**src/rtl/imem_arbiter_if.sv**
```systemverilog
// -----------------------------------------------------------------------------
// imem_arbiter_if
//
// Purpose: bundles every bus signal around the instruction-memory arbiter:
// the fetch requester port (f_*), the loader requester port (l_*) and the
// single-port memory side (mem_*).
//
// Modports:
//   slave  - the arbiter's view: requests, addresses, write data and
//            mem_rdata are inputs; grants, read responses and the memory
//            command are outputs.
//   master - the environment's view (requesters plus memory array), which is
//            the mirror image of slave.
//
// Parameter ADDR_WIDTH sets the width of the word address sent to memory and
// must match the arbiter's ADDR_WIDTH.
// -----------------------------------------------------------------------------
interface imem_arbiter_if #(
    parameter int ADDR_WIDTH = 10
);
    // Fetch requester (read-only)
    logic                  f_req;
    logic [31:0]           f_addr;
    logic                  f_gnt;
    logic                  f_rvalid;
    logic [31:0]           f_rdata;

    // Loader requester (read/write)
    logic                  l_req;
    logic                  l_we;
    logic [31:0]           l_addr;
    logic [31:0]           l_wdata;
    logic                  l_gnt;
    logic                  l_rvalid;
    logic [31:0]           l_rdata;

    // Memory array port
    logic                  mem_en;
    logic                  mem_we;
    logic [ADDR_WIDTH-1:0] mem_addr;
    logic [31:0]           mem_wdata;
    logic [31:0]           mem_rdata;

    modport slave (
        input  f_req, f_addr,
        output f_gnt, f_rvalid, f_rdata,
        input  l_req, l_we, l_addr, l_wdata,
        output l_gnt, l_rvalid, l_rdata,
        output mem_en, mem_we, mem_addr, mem_wdata,
        input  mem_rdata
    );

    modport master (
        output f_req, f_addr,
        input  f_gnt, f_rvalid, f_rdata,
        output l_req, l_we, l_addr, l_wdata,
        input  l_gnt, l_rvalid, l_rdata,
        input  mem_en, mem_we, mem_addr, mem_wdata,
        output mem_rdata
    );
endinterface

```
**src/rtl/imem_arbiter.sv**
```systemverilog
// -----------------------------------------------------------------------------
// imem_arbiter
//
// Purpose: shares one synchronous-read word memory between the IF-stage fetch
// unit (read-only) and the program loader (read/write). At most one access is
// granted per cycle, grants are combinational, and read data comes back one
// cycle after the grant, routed to whichever requester owned the read.
// The loader has priority over fetch.
//
// Ports:
//   clk    - rising-edge clock
//   reset  - asynchronous, active-low reset
//   bus    - imem_arbiter_if.slave: f_* fetch port, l_* loader port,
//            mem_* memory port
//
// Parameters:
//   ADDR_WIDTH - word-address bits driven to memory (default 10 -> 1024 words)
//   MAX_BURST  - consecutive loader grants tolerated while fetch waits
//                (1..255, used only in the fairness build)
//
// Configuration macro:
//   IMEM_ARB_FAIRNESS_EN - when defined, a burst counter forces a fetch grant
//                          after MAX_BURST consecutive loader grants that
//                          kept a pending fetch waiting. When undefined,
//                          strict loader priority applies and fetch may starve.
// -----------------------------------------------------------------------------
module imem_arbiter #(
    parameter int ADDR_WIDTH = 10,
    parameter int MAX_BURST  = 4
) (
    input  logic           clk,
    input  logic           reset,
    imem_arbiter_if.slave  bus
);

    typedef enum logic [1:0] {
        OWN_NONE  = 2'd0,
        OWN_FETCH = 2'd1,
        OWN_LOAD  = 2'd2
    } owner_e;

    owner_e owner_q, owner_d;
    logic   f_gnt;
    logic   l_gnt;
    logic   fair_fire;

`ifdef IMEM_ARB_FAIRNESS_EN
    localparam logic [7:0] BURST_LIMIT = 8'(MAX_BURST);

    logic [7:0] burst_cnt_q, burst_cnt_d;

    // Fetch is forced through once the loader has held it off MAX_BURST times
    // in a row and both sides are still asking.
    assign fair_fire = bus.f_req && bus.l_req && (burst_cnt_q == BURST_LIMIT);

    // The count only advances while fetch is actually being held off.
    always_comb begin
        burst_cnt_d = burst_cnt_q;
        if (!bus.f_req || f_gnt) begin
            burst_cnt_d = 8'd0;
        end else if (l_gnt) begin
            burst_cnt_d = burst_cnt_q + 8'd1;
        end
    end

    always_ff @(posedge clk or negedge reset) begin
        if (!reset) begin
            burst_cnt_q <= 8'd0;
        end else begin
            burst_cnt_q <= burst_cnt_d;
        end
    end
`else
    assign fair_fire = 1'b0;
`endif

    // Grants are gated with reset so nothing reaches memory while it is low.
    always_comb begin
        l_gnt = reset && bus.l_req && !fair_fire;
        f_gnt = reset && bus.f_req && (!bus.l_req || fair_fire);
    end

    // Owner state register.
    always_ff @(posedge clk or negedge reset) begin
        if (!reset) begin
            owner_q <= OWN_NONE;
        end else begin
            owner_q <= owner_d;
        end
    end

    // Next owner: only reads produce a response; loader writes leave NONE.
    always_comb begin
        owner_d = OWN_NONE;
        if (f_gnt) begin
            owner_d = OWN_FETCH;
        end else if (l_gnt && !bus.l_we) begin
            owner_d = OWN_LOAD;
        end
    end

    // Outputs: memory command from this cycle's grant, responses from the
    // owner captured at the previous edge. Address bits [1:0] and everything
    // above the word range are dropped so accesses wrap modulo memory size.
    always_comb begin
        bus.f_gnt     = f_gnt;
        bus.l_gnt     = l_gnt;
        bus.mem_en    = f_gnt || l_gnt;
        bus.mem_we    = l_gnt && bus.l_we;
        bus.mem_addr  = l_gnt ? bus.l_addr[ADDR_WIDTH+1:2] : bus.f_addr[ADDR_WIDTH+1:2];
        bus.mem_wdata = bus.l_wdata;
        bus.f_rvalid  = (owner_q == OWN_FETCH);
        bus.l_rvalid  = (owner_q == OWN_LOAD);
        bus.f_rdata   = (owner_q == OWN_FETCH) ? bus.mem_rdata : 32'h0;
        bus.l_rdata   = (owner_q == OWN_LOAD)  ? bus.mem_rdata : 32'h0;
    end

endmodule

```
**src/flat_wrapper.sv**
```systemverilog
// flat-port wrapper written by rule: the top's interface ports become plain ports
module imem_arbiter_flat 
#(
    parameter int ADDR_WIDTH = 10,
    parameter int MAX_BURST  = 4
)
  (clk, reset, bus_f_req, bus_f_addr, bus_f_gnt, bus_f_rvalid, bus_f_rdata, bus_l_req, bus_l_we, bus_l_addr, bus_l_wdata, bus_l_gnt, bus_l_rvalid, bus_l_rdata, bus_mem_en, bus_mem_we, bus_mem_addr, bus_mem_wdata, bus_mem_rdata);
  imem_arbiter_if #(.ADDR_WIDTH(ADDR_WIDTH)) bus_i ();
  input  logic clk;
  input  logic reset;
  input wire logic [$bits(bus_i.f_req)-1:0] bus_f_req;
  input wire logic [$bits(bus_i.f_addr)-1:0] bus_f_addr;
  output wire logic [$bits(bus_i.f_gnt)-1:0] bus_f_gnt;
  output wire logic [$bits(bus_i.f_rvalid)-1:0] bus_f_rvalid;
  output wire logic [$bits(bus_i.f_rdata)-1:0] bus_f_rdata;
  input wire logic [$bits(bus_i.l_req)-1:0] bus_l_req;
  input wire logic [$bits(bus_i.l_we)-1:0] bus_l_we;
  input wire logic [$bits(bus_i.l_addr)-1:0] bus_l_addr;
  input wire logic [$bits(bus_i.l_wdata)-1:0] bus_l_wdata;
  output wire logic [$bits(bus_i.l_gnt)-1:0] bus_l_gnt;
  output wire logic [$bits(bus_i.l_rvalid)-1:0] bus_l_rvalid;
  output wire logic [$bits(bus_i.l_rdata)-1:0] bus_l_rdata;
  output wire logic [$bits(bus_i.mem_en)-1:0] bus_mem_en;
  output wire logic [$bits(bus_i.mem_we)-1:0] bus_mem_we;
  output wire logic [$bits(bus_i.mem_addr)-1:0] bus_mem_addr;
  output wire logic [$bits(bus_i.mem_wdata)-1:0] bus_mem_wdata;
  input wire logic [$bits(bus_i.mem_rdata)-1:0] bus_mem_rdata;
  assign bus_i.f_req = bus_f_req;
  assign bus_i.f_addr = bus_f_addr;
  assign bus_f_gnt = bus_i.f_gnt;
  assign bus_f_rvalid = bus_i.f_rvalid;
  assign bus_f_rdata = bus_i.f_rdata;
  assign bus_i.l_req = bus_l_req;
  assign bus_i.l_we = bus_l_we;
  assign bus_i.l_addr = bus_l_addr;
  assign bus_i.l_wdata = bus_l_wdata;
  assign bus_l_gnt = bus_i.l_gnt;
  assign bus_l_rvalid = bus_i.l_rvalid;
  assign bus_l_rdata = bus_i.l_rdata;
  assign bus_mem_en = bus_i.mem_en;
  assign bus_mem_we = bus_i.mem_we;
  assign bus_mem_addr = bus_i.mem_addr;
  assign bus_mem_wdata = bus_i.mem_wdata;
  assign bus_i.mem_rdata = bus_mem_rdata;
  imem_arbiter #(.ADDR_WIDTH(ADDR_WIDTH), .MAX_BURST(MAX_BURST)) u_core (.clk(clk), .reset(reset), .bus(bus_i));
endmodule
```
**config.mk**
```make
export PLATFORM = ihp-sg13g2
export DESIGN_NAME = imem_arbiter_flat
export DESIGN_NICKNAME = d
export VERILOG_FILES = /design/src/rtl/imem_arbiter_if.sv /design/src/rtl/imem_arbiter.sv /design/src/flat_wrapper.sv
export SDC_FILE = /design/constraint.sdc
export NUM_CORES = 1
export LEC_CHECK = 0
export BUFFER_PORTS_ARGS = -buffer_cell sg13g2_buf_2
export CORE_MARGIN = 25
export CORE_UTILIZATION = 24
export CTS_CLUSTER_DIAMETER = 40
export DETAILED_ROUTE_END_ITERATION = 6
export PLACE_DENSITY_LB_ADDON = 0.15
export RECOVER_POWER = 100
export SLEW_MARGIN = 5
export SYNTH_ARGS = -nofsm -noshare
export SYNTH_HDL_FRONTEND = slang
export SYNTH_SLANG_ARGS = --single-unit
```
**constraint.sdc**
```tcl
create_clock -name clk -period 0.8 [get_ports clk]
set_clock_uncertainty 0.1 [all_clocks]
set_input_delay 0.16 -clock clk [delete_from_list [all_inputs] [get_ports clk]]
set_output_delay 0.16 -clock clk [all_outputs]
set_load 0.05 [all_outputs]
```
**ihp-sg13g2_excerpts/config.mk**
```make
# Some lines of ihp-sg13g2/config.mk
# The design's config.mk overrides what is set with ?=.
export DONT_USE_CELLS += \
sg13g2_lgcp_1 \
sg13g2_sighold \
sg13g2_slgcp_1 \
sg13g2_dfrbp_2
export MIN_ROUTING_LAYER    ?= Metal2
export MAX_ROUTING_LAYER    ?= Metal5
```
**ihp-sg13g2_excerpts/tech.lef**
```lef
# Some lines of ihp-sg13g2/lef/sg13g2_tech.lef
LAYER Metal1
  TYPE ROUTING ;
  DIRECTION HORIZONTAL ;
  PITCH 0.42 ;
  WIDTH 0.16 ;
END Metal1
LAYER Metal2
  TYPE ROUTING ;
  DIRECTION VERTICAL ;
  PITCH 0.48 ;
  WIDTH 0.20 ;
END Metal2
LAYER Metal3
  TYPE ROUTING ;
  DIRECTION HORIZONTAL ;
  PITCH 0.42 ;
  WIDTH 0.20 ;
END Metal3
LAYER Metal4
  TYPE ROUTING ;
  DIRECTION VERTICAL ;
  PITCH 0.48 ;
  WIDTH 0.20 ;
END Metal4
LAYER Metal5
  TYPE ROUTING ;
  DIRECTION HORIZONTAL ;
  PITCH 0.42 ;
  WIDTH 0.20 ;
END Metal5
# Some lines of ihp-sg13g2/lef/sg13g2_stdcell.lef
SITE CoreSite
  CLASS CORE ;
  SIZE 0.48 BY 3.78 ;
END CoreSite
```
**ihp-sg13g2_excerpts/setRC.tcl**
```tcl
# Some lines of ihp-sg13g2/setRC.tcl
# Resistance in kohm and capacitance in pF, per um of wire. Final timing uses extracted values instead.
set_layer_rc -layer Metal2 -resistance 2.53519E-03 -capacitance 1.69121E-04
set_layer_rc -layer Metal3 -resistance 1.54329E-03 -capacitance 1.82832E-04
set_layer_rc -layer Metal4 -resistance 6.31424E-04 -capacitance 1.66454E-04
set_layer_rc -layer Metal5 -resistance 6.84051E-04 -capacitance 8.57431E-05
set_wire_rc -signal -resistance 2.07259E-03 -capacitance 1.73072E-04
set_wire_rc -clock -resistance 2.48603E-03 -capacitance 1.44812E-04
```
**ihp-sg13g2_excerpts/cells.lib**
```liberty
/* Excerpt of the cell library that the flow read, with its values unchanged. Cells: for some kinds
   of gate, the type with the most total area after synthesis of the first run. It also covers part
   of the worst setup path after layout of the first run. Some of that path's arcs have their delay
   table, with only the index points near the path's slews and loads. Everything else is left out.
   */
/* ihp-sg13g2/lib/sg13g2_stdcell_typ_1p20V_25C.lib */
library (sg13g2_stdcell_typ_1p20V_25C) {
  delay_model : table_lookup;
  capacitive_load_unit (1,pf);
  leakage_power_unit : "1pW";
  time_unit : "1ns";
  voltage_unit : "1V";
  input_threshold_pct_fall : 50;
  input_threshold_pct_rise : 50;
  nom_temperature : 25;
  nom_voltage : 1.2;
  output_threshold_pct_fall : 50;
  output_threshold_pct_rise : 50;
  slew_lower_threshold_pct_fall : 20;
  slew_lower_threshold_pct_rise : 20;
  slew_upper_threshold_pct_fall : 80;
  slew_upper_threshold_pct_rise : 80;
  operating_conditions (sg13g2_stdcell_typ_1p20V_25C) {
    process : 1;
    temperature : 25;
    voltage : 1.2;
  }
  lu_table_template (TIMING_DELAY_7x7ds1) {
    variable_1 : input_net_transition;
    variable_2 : total_output_net_capacitance;
  }
  cell (sg13g2_and2_1) {
    area : 9.072;
    cell_leakage_power : 137.61;
    pin (X) {
      direction : "output";
      function : "(A*B)";
    }
    pin (A) {
      direction : "input";
      capacitance : 0.00254256;
    }
    pin (B) {
      direction : "input";
      capacitance : 0.00253612;
    }
  }
  cell (sg13g2_and2_2) {
    area : 10.8864;
    pin (X) {
      direction : "output";
      function : "(A*B)";
      timing () {
        related_pin : "A";
        timing_sense : positive_unate;
        timing_type : combinational;
        cell_rise (TIMING_DELAY_7x7ds1) {
          index_1 ("0.0186, 0.0966");
          index_2 ("0.001, 0.0468, 0.078");
          values ( \
            "0.0820807, 0.159907, 0.203916", \
            "0.118442, 0.19711, 0.241118" \
          );
        }
      }
    }
    pin (A) {
      direction : "input";
      capacitance : 0.00253864;
    }
    pin (B) {
      direction : "input";
      capacitance : 0.00255322;
    }
  }
  cell (sg13g2_buf_1) {
    area : 7.2576;
    cell_leakage_power : 110.317;
    pin (X) {
      direction : "output";
      function : "A";
    }
    pin (A) {
      direction : "input";
      capacitance : 0.00226339;
    }
  }
  cell (sg13g2_buf_8) {
    area : 23.5872;
    pin (X) {
      direction : "output";
      function : "A";
      timing () {
        related_pin : "A";
        timing_sense : positive_unate;
        timing_type : combinational;
        cell_rise (TIMING_DELAY_7x7ds1) {
          index_1 ("0.0186, 0.0966");
          index_2 ("0.001, 0.1872");
          values ( \
            "0.0558704, 0.128711", \
            "0.0936785, 0.167695" \
          );
        }
      }
    }
    pin (A) {
      direction : "input";
      capacitance : 0.00856578;
    }
  }
  cell (sg13g2_dfrbpq_1) {
    area : 48.9888;
    cell_leakage_power : 510.516;
    pin (Q) {
      direction : "output";
      function : "IQ";
      timing () {
        related_pin : "CLK";
        timing_sense : non_unate;
        timing_type : rising_edge;
        cell_fall (TIMING_DELAY_7x7ds1) {
          index_1 ("0.0186, 0.0966");
          index_2 ("0.001, 0.0234");
          values ( \
            "0.154285, 0.209118", \
            "0.191894, 0.246853" \
          );
        }
      }
    }
    pin (CLK) {
      direction : "input";
      capacitance : 0.00276968;
    }
    pin (D) {
      direction : "input";
      capacitance : 0.00141962;
    }
    pin (RESET_B) {
      direction : "input";
      capacitance : 0.00508666;
    }
    ff (IQ,IQN) {
      clear : "RESET_B'";
      clocked_on : "CLK";
      next_state : "D";
    }
  }
  cell (sg13g2_mux2_1) {
    area : 18.144;
    cell_leakage_power : 246.339;
    pin (X) {
      direction : "output";
      function : "(!S*A0)+(S*A1)";
    }
    pin (A0) {
      direction : "input";
      capacitance : 0.00278055;
    }
    pin (A1) {
      direction : "input";
      capacitance : 0.00288461;
    }
    pin (S) {
      direction : "input";
      capacitance : 0.00505031;
    }
  }
  cell (sg13g2_nor2b_2) {
    area : 12.7008;
    cell_leakage_power : 219.031;
    pin (Y) {
      direction : "output";
      function : "!(A+!B_N)";
      timing () {
        related_pin : "A";
        timing_sense : negative_unate;
        timing_type : combinational;
        cell_rise (TIMING_DELAY_7x7ds1) {
          index_1 ("0.0186, 0.0966, 0.174");
          index_2 ("0.001, 0.0468");
          values ( \
            "0.0307219, 0.166918", \
            "0.0513053, 0.202243", \
            "0.0617032, 0.235822" \
          );
        }
      }
    }
    pin (A) {
      direction : "input";
      capacitance : 0.00567165;
    }
    pin (B_N) {
      direction : "input";
      capacitance : 0.00268047;
    }
  }
}
```
## Cells and area after synthesis of the first run, for the excerpt's cell types

Instances and area:

| cell type | number | area (um2) |
|---|---|---|
| and2_1 | 65 | 589.7 |
| buf_1 | 32 | 232.2 |
| buf_8 | 9 | 212.3 |
| mux2_1 | 7 | 127.0 |
| dfrbpq_1 | 2 | 98.0 |
| nor2b_2 | 2 | 25.4 |
| and2_2 | 1 | 10.9 |
| other types (6) | 9 | 147.0 |
| all cells | 127 | 1442.4 |

## Worst setup path after layout of the first run, arc by arc

With extracted wires. A load is pins plus wire; the timer also models wire resistance, so a delay can differ from the table's value at that load.

- Path type: register -> output
- Launch clock arrival: 0.1500 ns

Arc by arc:

| cell type | pins | transitions | input wire delay (ns) | input transition (ns) | output load (pF) | cell delay (ns) | output arrival (ns) |
|---|---|---|---|---|---|---|---|
| dfrbpq_1 | CLK->Q | rise->fall | 0.0000 | 0.0240 | 0.0060 | 0.1692 | 0.3192 |
| buf_1 | A->X | fall->fall | 0.0000 | 0.0279 | 0.0060 | 0.0690 | 0.3882 |
| nor2b_2 | A->Y | fall->rise | 0.0000 | 0.0281 | 0.0195 | 0.0888 | 0.4770 |
| buf_8 | A->X | rise->rise | 0.0002 | 0.0954 | 0.0498 | 0.1122 | 0.5895 |
| buf_16 | A->X | rise->rise | 0.0005 | 0.0395 | 0.0470 | 0.0751 | 0.6651 |
| and2_2 | A->X | rise->rise | 0.0004 | 0.0260 | 0.0115 | 0.1033 | 0.7688 |
| buf_8 | A->X | rise->rise | 0.0001 | 0.0408 | 0.0568 | 0.0879 | 0.8568 |

- Arrival time: 0.8582 ns
- Required time: 0.5400 ns
- Setup slack: -0.3182 ns

==> results.sh, run 1 <==
export IMPL_outcome="finished with violations"
export IMPL_violations="setup timing"
export IMPL_tap_cells=0
export IMPL_regMostFlops="u_core.owner_q"
export IMPL_synth_cell_type_count=13
export IMPL_final_util_pct=70.81
export IMPL_routabilityCongestion=0.5995
export IMPL_wirelength_metal2_um=4963
export IMPL_fin_crit_ps=1118
export IMPL_multiInputGateArea_sq_um=972.5
export IMPL_grt_ovfl_total=0
export IMPL_synth_flop_cell="dfrbpq_1"
export IMPL_clkTransAtPathRegs_ps=20
export IMPL_diodes=0
export IMPL_yosysWarnings=1
export IMPL_crit_type="flip-flop to output pin"
export IMPL_synth_nets=260
export IMPL_dr_wl_metal3_um=3212
export IMPL_via_per_inst=4.690
export IMPL_numCtsBuffers=3
export IMPL_hp_class="primary input to flip-flop"
export IMPL_hpwl_um=6581
export IMPL_drv_slew=0
export IMPL_synthTopCellsByArea="and2_1 41%, buf_1 16%, buf_8 15%"
export IMPL_netlist_area_sq_mm=0.001442
export IMPL_num_fill_cells=258
export IMPL_postPlaceCellArea_sq_mm=0.002482
export IMPL_path_common_cell="buf_8"
export IMPL_vias=1163
export IMPL_syn_inst=127
export IMPL_wl_per_cell_um=33.59
export IMPL_ios=245
export IMPL_drive_above_1_share_pct=95.16
export IMPL_grt_use_total_pct=6.689
export IMPL_setup_violations=80
export IMPL_dr_pass1_iters=3
export IMPL_largest_register_ffs=2
export IMPL_fmax_mhz=894.3
export IMPL_power_leakage_nw=189.6
export IMPL_path_max_fanout=8
export IMPL_rows=20
export IMPL_drcViolationCount=0
export IMPL_tightest_slew_ps=95.43
export IMPL_die_y_um=127.5
export IMPL_fp_coreArea_sq_mm=0.005806
export IMPL_port_buffers=136
export IMPL_worstPathRequired_ps=540
export IMPL_grt_first_pass_wirelength_um=11060
export IMPL_cts_sinks=2
export IMPL_syn_area_per_cell_sq_um=11.36
export IMPL_yosys_area_top_type="and2_1"
export IMPL_fin_area_sq_mm=0.004111
export IMPL_finalNetCount=383
export IMPL_yosys_area_top_type_share_pct=40.88
export IMPL_cp_start_kind="flip-flop"
export IMPL_regArea_sq_um=99.79
export IMPL_drv_fanout=0
export IMPL_route_metal4_wl_um=155
export IMPL_htree_levels=1
export IMPL_wirelength_um=8331
export IMPL_crit_path_top_delay_cell="dfrbpq_1"
export IMPL_p_per_area_mw_per_mm2=286.1
export IMPL_cp_slowest_stage_delay_ps=170
export IMPL_ir_drop_v=0.002268
export IMPL_cts_root_to_sink_buffers=2
export IMPL_grt_max_degree=9
export IMPL_yosysMostFrequentCell="and2_1"
export IMPL_ant_nets=0
export IMPL_antenna_found_initial=0
export IMPL_synthTopCellsByCount="65 x and2_1, 32 x buf_1, 9 x buf_8"
export IMPL_grt_pass1_vias=1257
export IMPL_slew_headroom_pct=96.19
export IMPL_synth_seq_cells=2
export IMPL_arrival_ps=860
export IMPL_cap_violations=0
export IMPL_hp_start="bus_l_we"
export IMPL_cp_end_kind="output pin"
export IMPL_min_period_over_period_pct=139.8
export IMPL_crit_start="u_core.owner_q[0]$_DFF_PN0_"
export IMPL_drt_iter0_markers=28
export IMPL_start_util_pct=24.84
export IMPL_dieArea_sq_mm=0.01626
export IMPL_die_w_um=127.5
export IMPL_areaGrowthSynthToFinish_pct=185.0
export IMPL_rsz0062_at_grt="yes"
export IMPL_seq_area_frac_synth_pct=6.792
export IMPL_cts_tree="built"
export IMPL_timing_critical_path_cells="buf_1 -> nor2b_2 -> buf_8 -> buf_16 -> and2_2 -> buf_8"
export IMPL_cts_root_buffer="buf_4"
export IMPL_top_regs="u_core.owner_q (2)"
export IMPL_hold_viol_final=0
export IMPL_layout_setup_ws_ps=-318.2
## routing by layer
layer	part of all wire, %	global-route usage [%]	vias to the layer above
Metal4	1.9	0.8147	0
Metal2	60	18.01	521
Metal5	0	0	-
Metal3	39	9.117	48
Metal1	-	-	594
## per-stage QoR
stage / setup WS [ps] / power (W) / cells / TNS, ps / hold slack [ps]
final: -318.2 / 0.001176 / 248 / -21480 / 28.93
after CTS: -323.7 / 0.001123 / 244 / -20800 / 31.29
after global routing: -377.6 / 0.001229 / 248 / -25580 / 33.49
after floorplan: -118.0 / 0.0007125 / 127 / -6014 / 112.8
after detailed placement: -242.6 / 0.0007117 / 237 / -15820 / 187.1
after global placement: -230.2 / 0.0007137 / 237 / -15800 / 183.8
## worst max-delay path, delay by kind of cell, from the launching register on
kind / cells / cell delay, ps
buf+inv: 4 / 350
flops: 1 / 170
simple gates: 2 / 190
## cells by family after synthesis
group | after synthesis | share of synthesized area (%)
flops | 2 | 6.792
mux | 10 | 12.96
simple gates | 70 | 44.91
compound gates | 1 | 0.6289
buf+inv | 44 | 34.72
## final timing paths
kind / end / slack, ps / cells past startpoint
max: bus_l_rdata[20] / -320 / 6
min: u_core.owner_q[1]$_DFF_PN0_ / 30 / 2
max in group asynchronous: u_core.owner_q[1]$_DFF_PN0_ / 360 / 2
min in group asynchronous: u_core.owner_q[0]$_DFF_PN0_ / 210 / 2
## placed cells by master (no fill, tap or decap)
| cell | count |
|---|---|
| buf_4 | 19 |
| buf_8 | 70 |
| dfrbpq_1 | 1 |
| o21ai_1 | 1 |
| inv_1 | 1 |
| dfrbpq_2 | 1 |
| buf_2 | 56 |
| and2_2 | 65 |
| mux2_2 | 10 |
| nor2b_1 | 1 |
| buf_16 | 12 |
| inv_4 | 1 |
| and3_1 | 1 |
| and2_1 | 1 |
| buf_1 | 6 |
| nor2b_2 | 2 |
## power breakdown
group / internal, W / switching (W)
Combinational: 0.000477 / 0.000382
Sequential: 0.000141 / 0.00000111
Clock: 0.000136 / 0.0000397
Total: 0.000753 / 0.000423
## what timing repair did
action	in CTS	in global routing
pin swaps	3	2
setup endpoints to repair	80	79
hold buffers	0	0
resized for setup	162	26
setup buffers	4	4
## area by class of cell
cell class                      instances  share of cell area [%]
Clock buffer                            3                   1.059
Multi-Input combinational cell         81                   23.65
Sequential cell                         2                   2.427
Inverter                                2                  0.3972
Timing Repair Buffer                  160                   72.46
Note: power is estimated with default switching activity, not from simulation.
==> inputs of run 2 (changes only) <==
Clock period 0.8 ns to 1.1 ns, I/O delays scaled along.
==> results.sh, run 2 (synthesis results as in run 1) <==
export IMPL_drt_iter0_markers=55
export IMPL_slew_headroom_pct=90.62
export IMPL_fp_coreArea_sq_mm=0.005806
export IMPL_hpwl_um=6748
export IMPL_cts_root_buffer="buf_4"
export IMPL_crit_type="flip-flop to output pin"
export IMPL_drv_fanout=0
export IMPL_final_util_pct=64.31
export IMPL_violations="setup timing"
export IMPL_drv_slew=0
export IMPL_numCtsBuffers=3
export IMPL_grt_use_total_pct=7.366
export IMPL_wirelength_um=9721
export IMPL_power_leakage_nw=206.9
export IMPL_layout_setup_ws_ps=-64.46
export IMPL_p_per_area_mw_per_mm2=213.3
export IMPL_ant_nets=0
export IMPL_postPlaceCellArea_sq_mm=0.002322
export IMPL_grt_max_degree=9
export IMPL_grtUsagemetal4_pct=0.4073
export IMPL_num_fill_cells=251
export IMPL_tap_cells=0
export IMPL_grt_ovfl_total=0
export IMPL_tns_ps=-3054
export IMPL_grt_use_metal2_pct=16.70
export IMPL_outcome="finished with violations"
export IMPL_via_per_inst=5.053
export IMPL_rows=20
export IMPL_dr_pass1_iters=4
export IMPL_rsz0062_at_grt="yes"
export IMPL_power_w=0.0007964
export IMPL_wl_per_cell_um=39.84
export IMPL_holdBufCountCts=0
export IMPL_antenna_found_initial=0
export IMPL_min_period_over_period_pct=105.9
export IMPL_hp_class="primary input to flip-flop"
export IMPL_regMostFlops="u_core.owner_q"
export IMPL_grtUsagemetal3_pct=12.81
export IMPL_busiest_layer="Metal2"
export IMPL_grt_first_pass_wirelength_um=12020
export IMPL_port_buffers=136
export IMPL_htree_levels=1
export IMPL_tightest_slew_ps=235.3
export IMPL_cp_end_kind="output pin"
export IMPL_vias=1233
export IMPL_fin_crit_ps=1164
export IMPL_ir_drop_v=0.003910
export IMPL_cts_sinks=2
export IMPL_areaGrowthSynthToFinish_pct=158.9
export IMPL_fmax_mhz=858.8
export IMPL_largest_register_ffs=2
export IMPL_clkTransAtPathRegs_ps=20
export IMPL_cap_violations=0
export IMPL_path_max_fanout=8
export IMPL_die_w_um=127.5
export IMPL_cts_tree="built"
export IMPL_die_y_um=127.5
export IMPL_final_common_cell="buf_8"
export IMPL_finalNetCount=379
export IMPL_drcViolationCount=0
export IMPL_grt_pass1_vias=1260
export IMPL_diodes=0
export IMPL_dieArea_sq_mm=0.01626
export IMPL_ios=245
export IMPL_hold_slack_ps=89.53
export IMPL_setup_violations=71
export IMPL_final_cell_mix="81 x buf_8, 56 x buf_2, 44 x and2_1, 22 x and2_2, 12 x buf_4"
export IMPL_top_regs="u_core.owner_q (2)"
export IMPL_arrival_ps=840
export IMPL_hold_viol_final=0
export IMPL_fin_area_sq_mm=0.003734
export IMPL_drive_above_1_share_pct=73.36
export IMPL_start_util_pct=24.84
export IMPL_cp_start_kind="flip-flop"
export IMPL_worstPathRequired_ps=780
export IMPL_routabilityCongestion=0.6319
export IMPL_cts_root_to_sink_buffers=2
[run 2: cell count changes in the layout (fill, tap and decap cells not counted)]
cell    previous run  this run
and2_1             1        44
and2_2            65        22
buf_8             70        81
buf_16            12         2
buf_4             19        12
mux2_1             0         7
mux2_2            10         3
buf_1              6         8
inv_1              1         2
inv_4              1         0
[run 2: repair_timing]
action / in CTS / in global routing
pin swaps: 62 / 4
resized for setup: 152 / 38
setup endpoints to repair: 75 / 73
setup buffers: 8 / 0
endpoints found under the hold margin: 0 / 0
[run 2: layer usage]
layer / wire length, um / share of wire [%]
Metal5: 0 / 0
Metal4: 221 / 2.3
Metal3: 4805 / 49
Metal2: 4694 / 48
[run 2: final cells by class]
class / instances / area [sq um] / area share [%]
multi-input cells: 81 / 881.8 / 23.62
clock buffers: 3 / 43.55 / 1.166
repair buffers: 156 / 2698 / 72.25
inverters: 2 / 10.89 / 0.2915
flip-flops and latches: 2 / 99.79 / 2.672
[run 2: report_power, final]
group,internal (W),switching (W)
Combinational,0.000285,0.000280
Sequential,0.000102,0.000000874
Clock,0.0000986,0.0000292
[run 2: final timing paths]
kind                                               end  cells after the start                        start  slack [ps]
max in group asynchronous  u_core.owner_q[1]$_DFF_PN0_                      2                        reset         620
min                        u_core.owner_q[1]$_DFF_PN0_                      2                     bus_l_we          90
min in group asynchronous  u_core.owner_q[0]$_DFF_PN0_                      2                        reset         260
max                                    bus_f_rdata[15]                      6  u_core.owner_q[1]$_DFF_PN0_         -60
[run 2: worst max-delay path, cell delays in order, from the launching register on]
cell and delay, ps:
dfrbpq_1 170, buf_1 70, nor2b_2 60, buf_8 100, buf_8 80, and2_1 110
buf_8 100
[run 2: stage by stage]
stage	setup WS, ps	instances
2_1_floorplan	38.82	127
3_3_place_gp	-33.15	234
3_5_place_dp	-26.54	234
4_1_cts	-49.25	244
5_1_grt	-126.9	244
6_report	-64.46	244
==> inputs of run 3 (changes only) <==
Clock period 1.1 ns to 1.19 ns, I/O delays scaled along.
==> results.sh, run 3 (synthesis results as in run 1) <==
export IMPL_place_ws_ps=23.86
export IMPL_fmax_mhz=836.7
export IMPL_arrival_ps=860
export IMPL_p_int_w=0.0004196
export IMPL_p_per_area_mw_per_mm2=199.3
export IMPL_timing_critical_path_cells="nor2b_2 -> buf_8 -> buf_8 -> and2_1 -> buf_8"
export IMPL_pwr_share_comb_pct=69.3
export IMPL_switchingPower_w=0.0002774
export IMPL_start_util_pct=24.84
export IMPL_power_leakage_nw=211.0
export IMPL_grt_ovfl_total=0
export IMPL_p_sw_share_pct=39.78
export IMPL_cap_violations=0
export IMPL_drt_iter0_markers=65
export IMPL_path_common_cell="buf_8"
export IMPL_diodes=0
export IMPL_cp_start_kind="flip-flop"
export IMPL_dieArea_sq_mm=0.01626
export IMPL_routabilityCongestion=0.6285
export IMPL_crit_type="flip-flop to output pin"
export IMPL_hold_viol_final=0
export IMPL_wirelength_um=9038
export IMPL_rsz0062_at_grt="yes"
export IMPL_rows=20
export IMPL_outcome="finished with violations"
export IMPL_dr_pass1_iters=4
export IMPL_min_period_over_period_pct=100.4
export IMPL_hpwl_um=6882
export IMPL_tightest_slew_ps=233.3
export IMPL_cts_sinks=2
export IMPL_largest_register_ffs=2
export IMPL_cts_root_buffer="buf_4"
export IMPL_wl_per_cell_um=37.50
export IMPL_cts_root_to_sink_buffers=2
export IMPL_drcViolationCount=0
export IMPL_final_common_cell="buf_8"
export IMPL_via_per_inst=4.846
export IMPL_tap_cells=0
export IMPL_ant_nets=0
export IMPL_grt_use_total_pct=6.518
export IMPL_die_y_um=127.5
export IMPL_ir_drop_v=0.002503
export IMPL_top_regs="u_core.owner_q (2)"
export IMPL_drv_fanout=0
export IMPL_ios=245
export IMPL_numCtsBuffers=3
export IMPL_fin_crit_ps=1195
export IMPL_fp_coreArea_sq_mm=0.005806
export IMPL_port_buffers=136
export IMPL_tns_ps=-8.892
export IMPL_clkTransAtPathRegs_ps=20
export IMPL_areaGrowthSynthToFinish_pct=142.5
export IMPL_htree_levels=1
export IMPL_slew_headroom_pct=90.70
export IMPL_worstPathRequired_ps=850
export IMPL_grt_max_degree=9
export IMPL_pwr_share_clk_pct=16.9
export IMPL_setup_violations=2
export IMPL_die_w_um=127.5
export IMPL_layout_setup_ws_ps=-5.117
export IMPL_path_max_fanout=8
export IMPL_vias=1168
export IMPL_hold_slack_ps=107.1
export IMPL_seqPwrFrac_pct=13.8
export IMPL_antenna_found_initial=0
export IMPL_final_cell_mix="76 x buf_8, 70 x buf_2, 58 x and2_1, 8 x and2_2, 7 x mux2_1"
export IMPL_regMostFlops="u_core.owner_q"
export IMPL_drv_slew=0
export IMPL_crit_path_top_delay_cell="dfrbpq_2"
export IMPL_cp_end_kind="output pin"
export IMPL_grt_pass1_vias=1240
export IMPL_drive_above_1_share_pct=68.46
export IMPL_cp_slowest_stage_delay_ps=190
export IMPL_hp_class="primary input to flip-flop"
export IMPL_violations="setup timing"
export IMPL_power_w=0.0006972
export IMPL_final_util_pct=60.25
export IMPL_finalNetCount=376
export IMPL_grt_first_pass_wirelength_um=10830
export IMPL_cts_tree="built"
## run 3: metrics by stage
| stage | instance area (sq um) | cells |
|---|---|---|
| 3_3_place_gp | 2319 | 234 |
| 6_report | 3498 | 241 |
| 4_1_cts | 2965 | 241 |
| 5_1_grt | 3498 | 241 |
| 2_1_floorplan | 1442 | 127 |
| 3_5_place_dp | 2319 | 234 |
## run 3: critical path, delay by kind of cell (launching register included)
| family | cells | cell delay [ps] |
|---|---|---|
| buf+inv | 3 | 290 |
| simple gates | 2 | 240 |
| flops | 1 | 190 |
## run 3: final timing paths
path,from,end,slack [ps],cells after the start
setup / recovery,u_core.owner_q[1]$_DFF_PN0_,bus_l_rdata[28],-5,5
hold / removal,bus_l_we,u_core.owner_q[1]$_DFF_PN0_,110,2
max in group asynchronous,reset,u_core.owner_q[0]$_DFF_PN0_,690,2
min in group asynchronous,reset,u_core.owner_q[1]$_DFF_PN0_,280,2
## run 3: cell type report
type	count	area, sq um
inverter	2	10.89
timing repair buffer	153	2486
multi-input combinational	81	856.4
sequential	2	101.6
fill	284	2308
clock buffer	3	43.55
## run 3: layer usage
layer	vias up	GRT usage, %	wire, um	part of all wire, %
Metal1	582	-	-	-
Metal4	0	0.2037	77	0.85
Metal3	26	12.10	4638	51
Metal5	-	0	0	0
Metal2	560	13.94	4322	48
## run 3: power groups by stage
stage          Combinational (W)  Clock, W  Sequential (W)
6_report                0.000483  0.000118       0.0000961
3_5_place_dp            0.000369         0       0.0000955
4_1_cts                 0.000425  0.000122       0.0000949
3_3_place_gp            0.000368         0       0.0000955
5_1_grt                 0.000505  0.000129       0.0000962
2_1_floorplan           0.000354         0       0.0000955
## run 3: timing repair
item	4_1_cts	5_1_grt
pin swaps	8	46
hold buffers	0	0
endpoints found under the setup margin	59	64
setup buffers	4	0
resized for setup	84	73
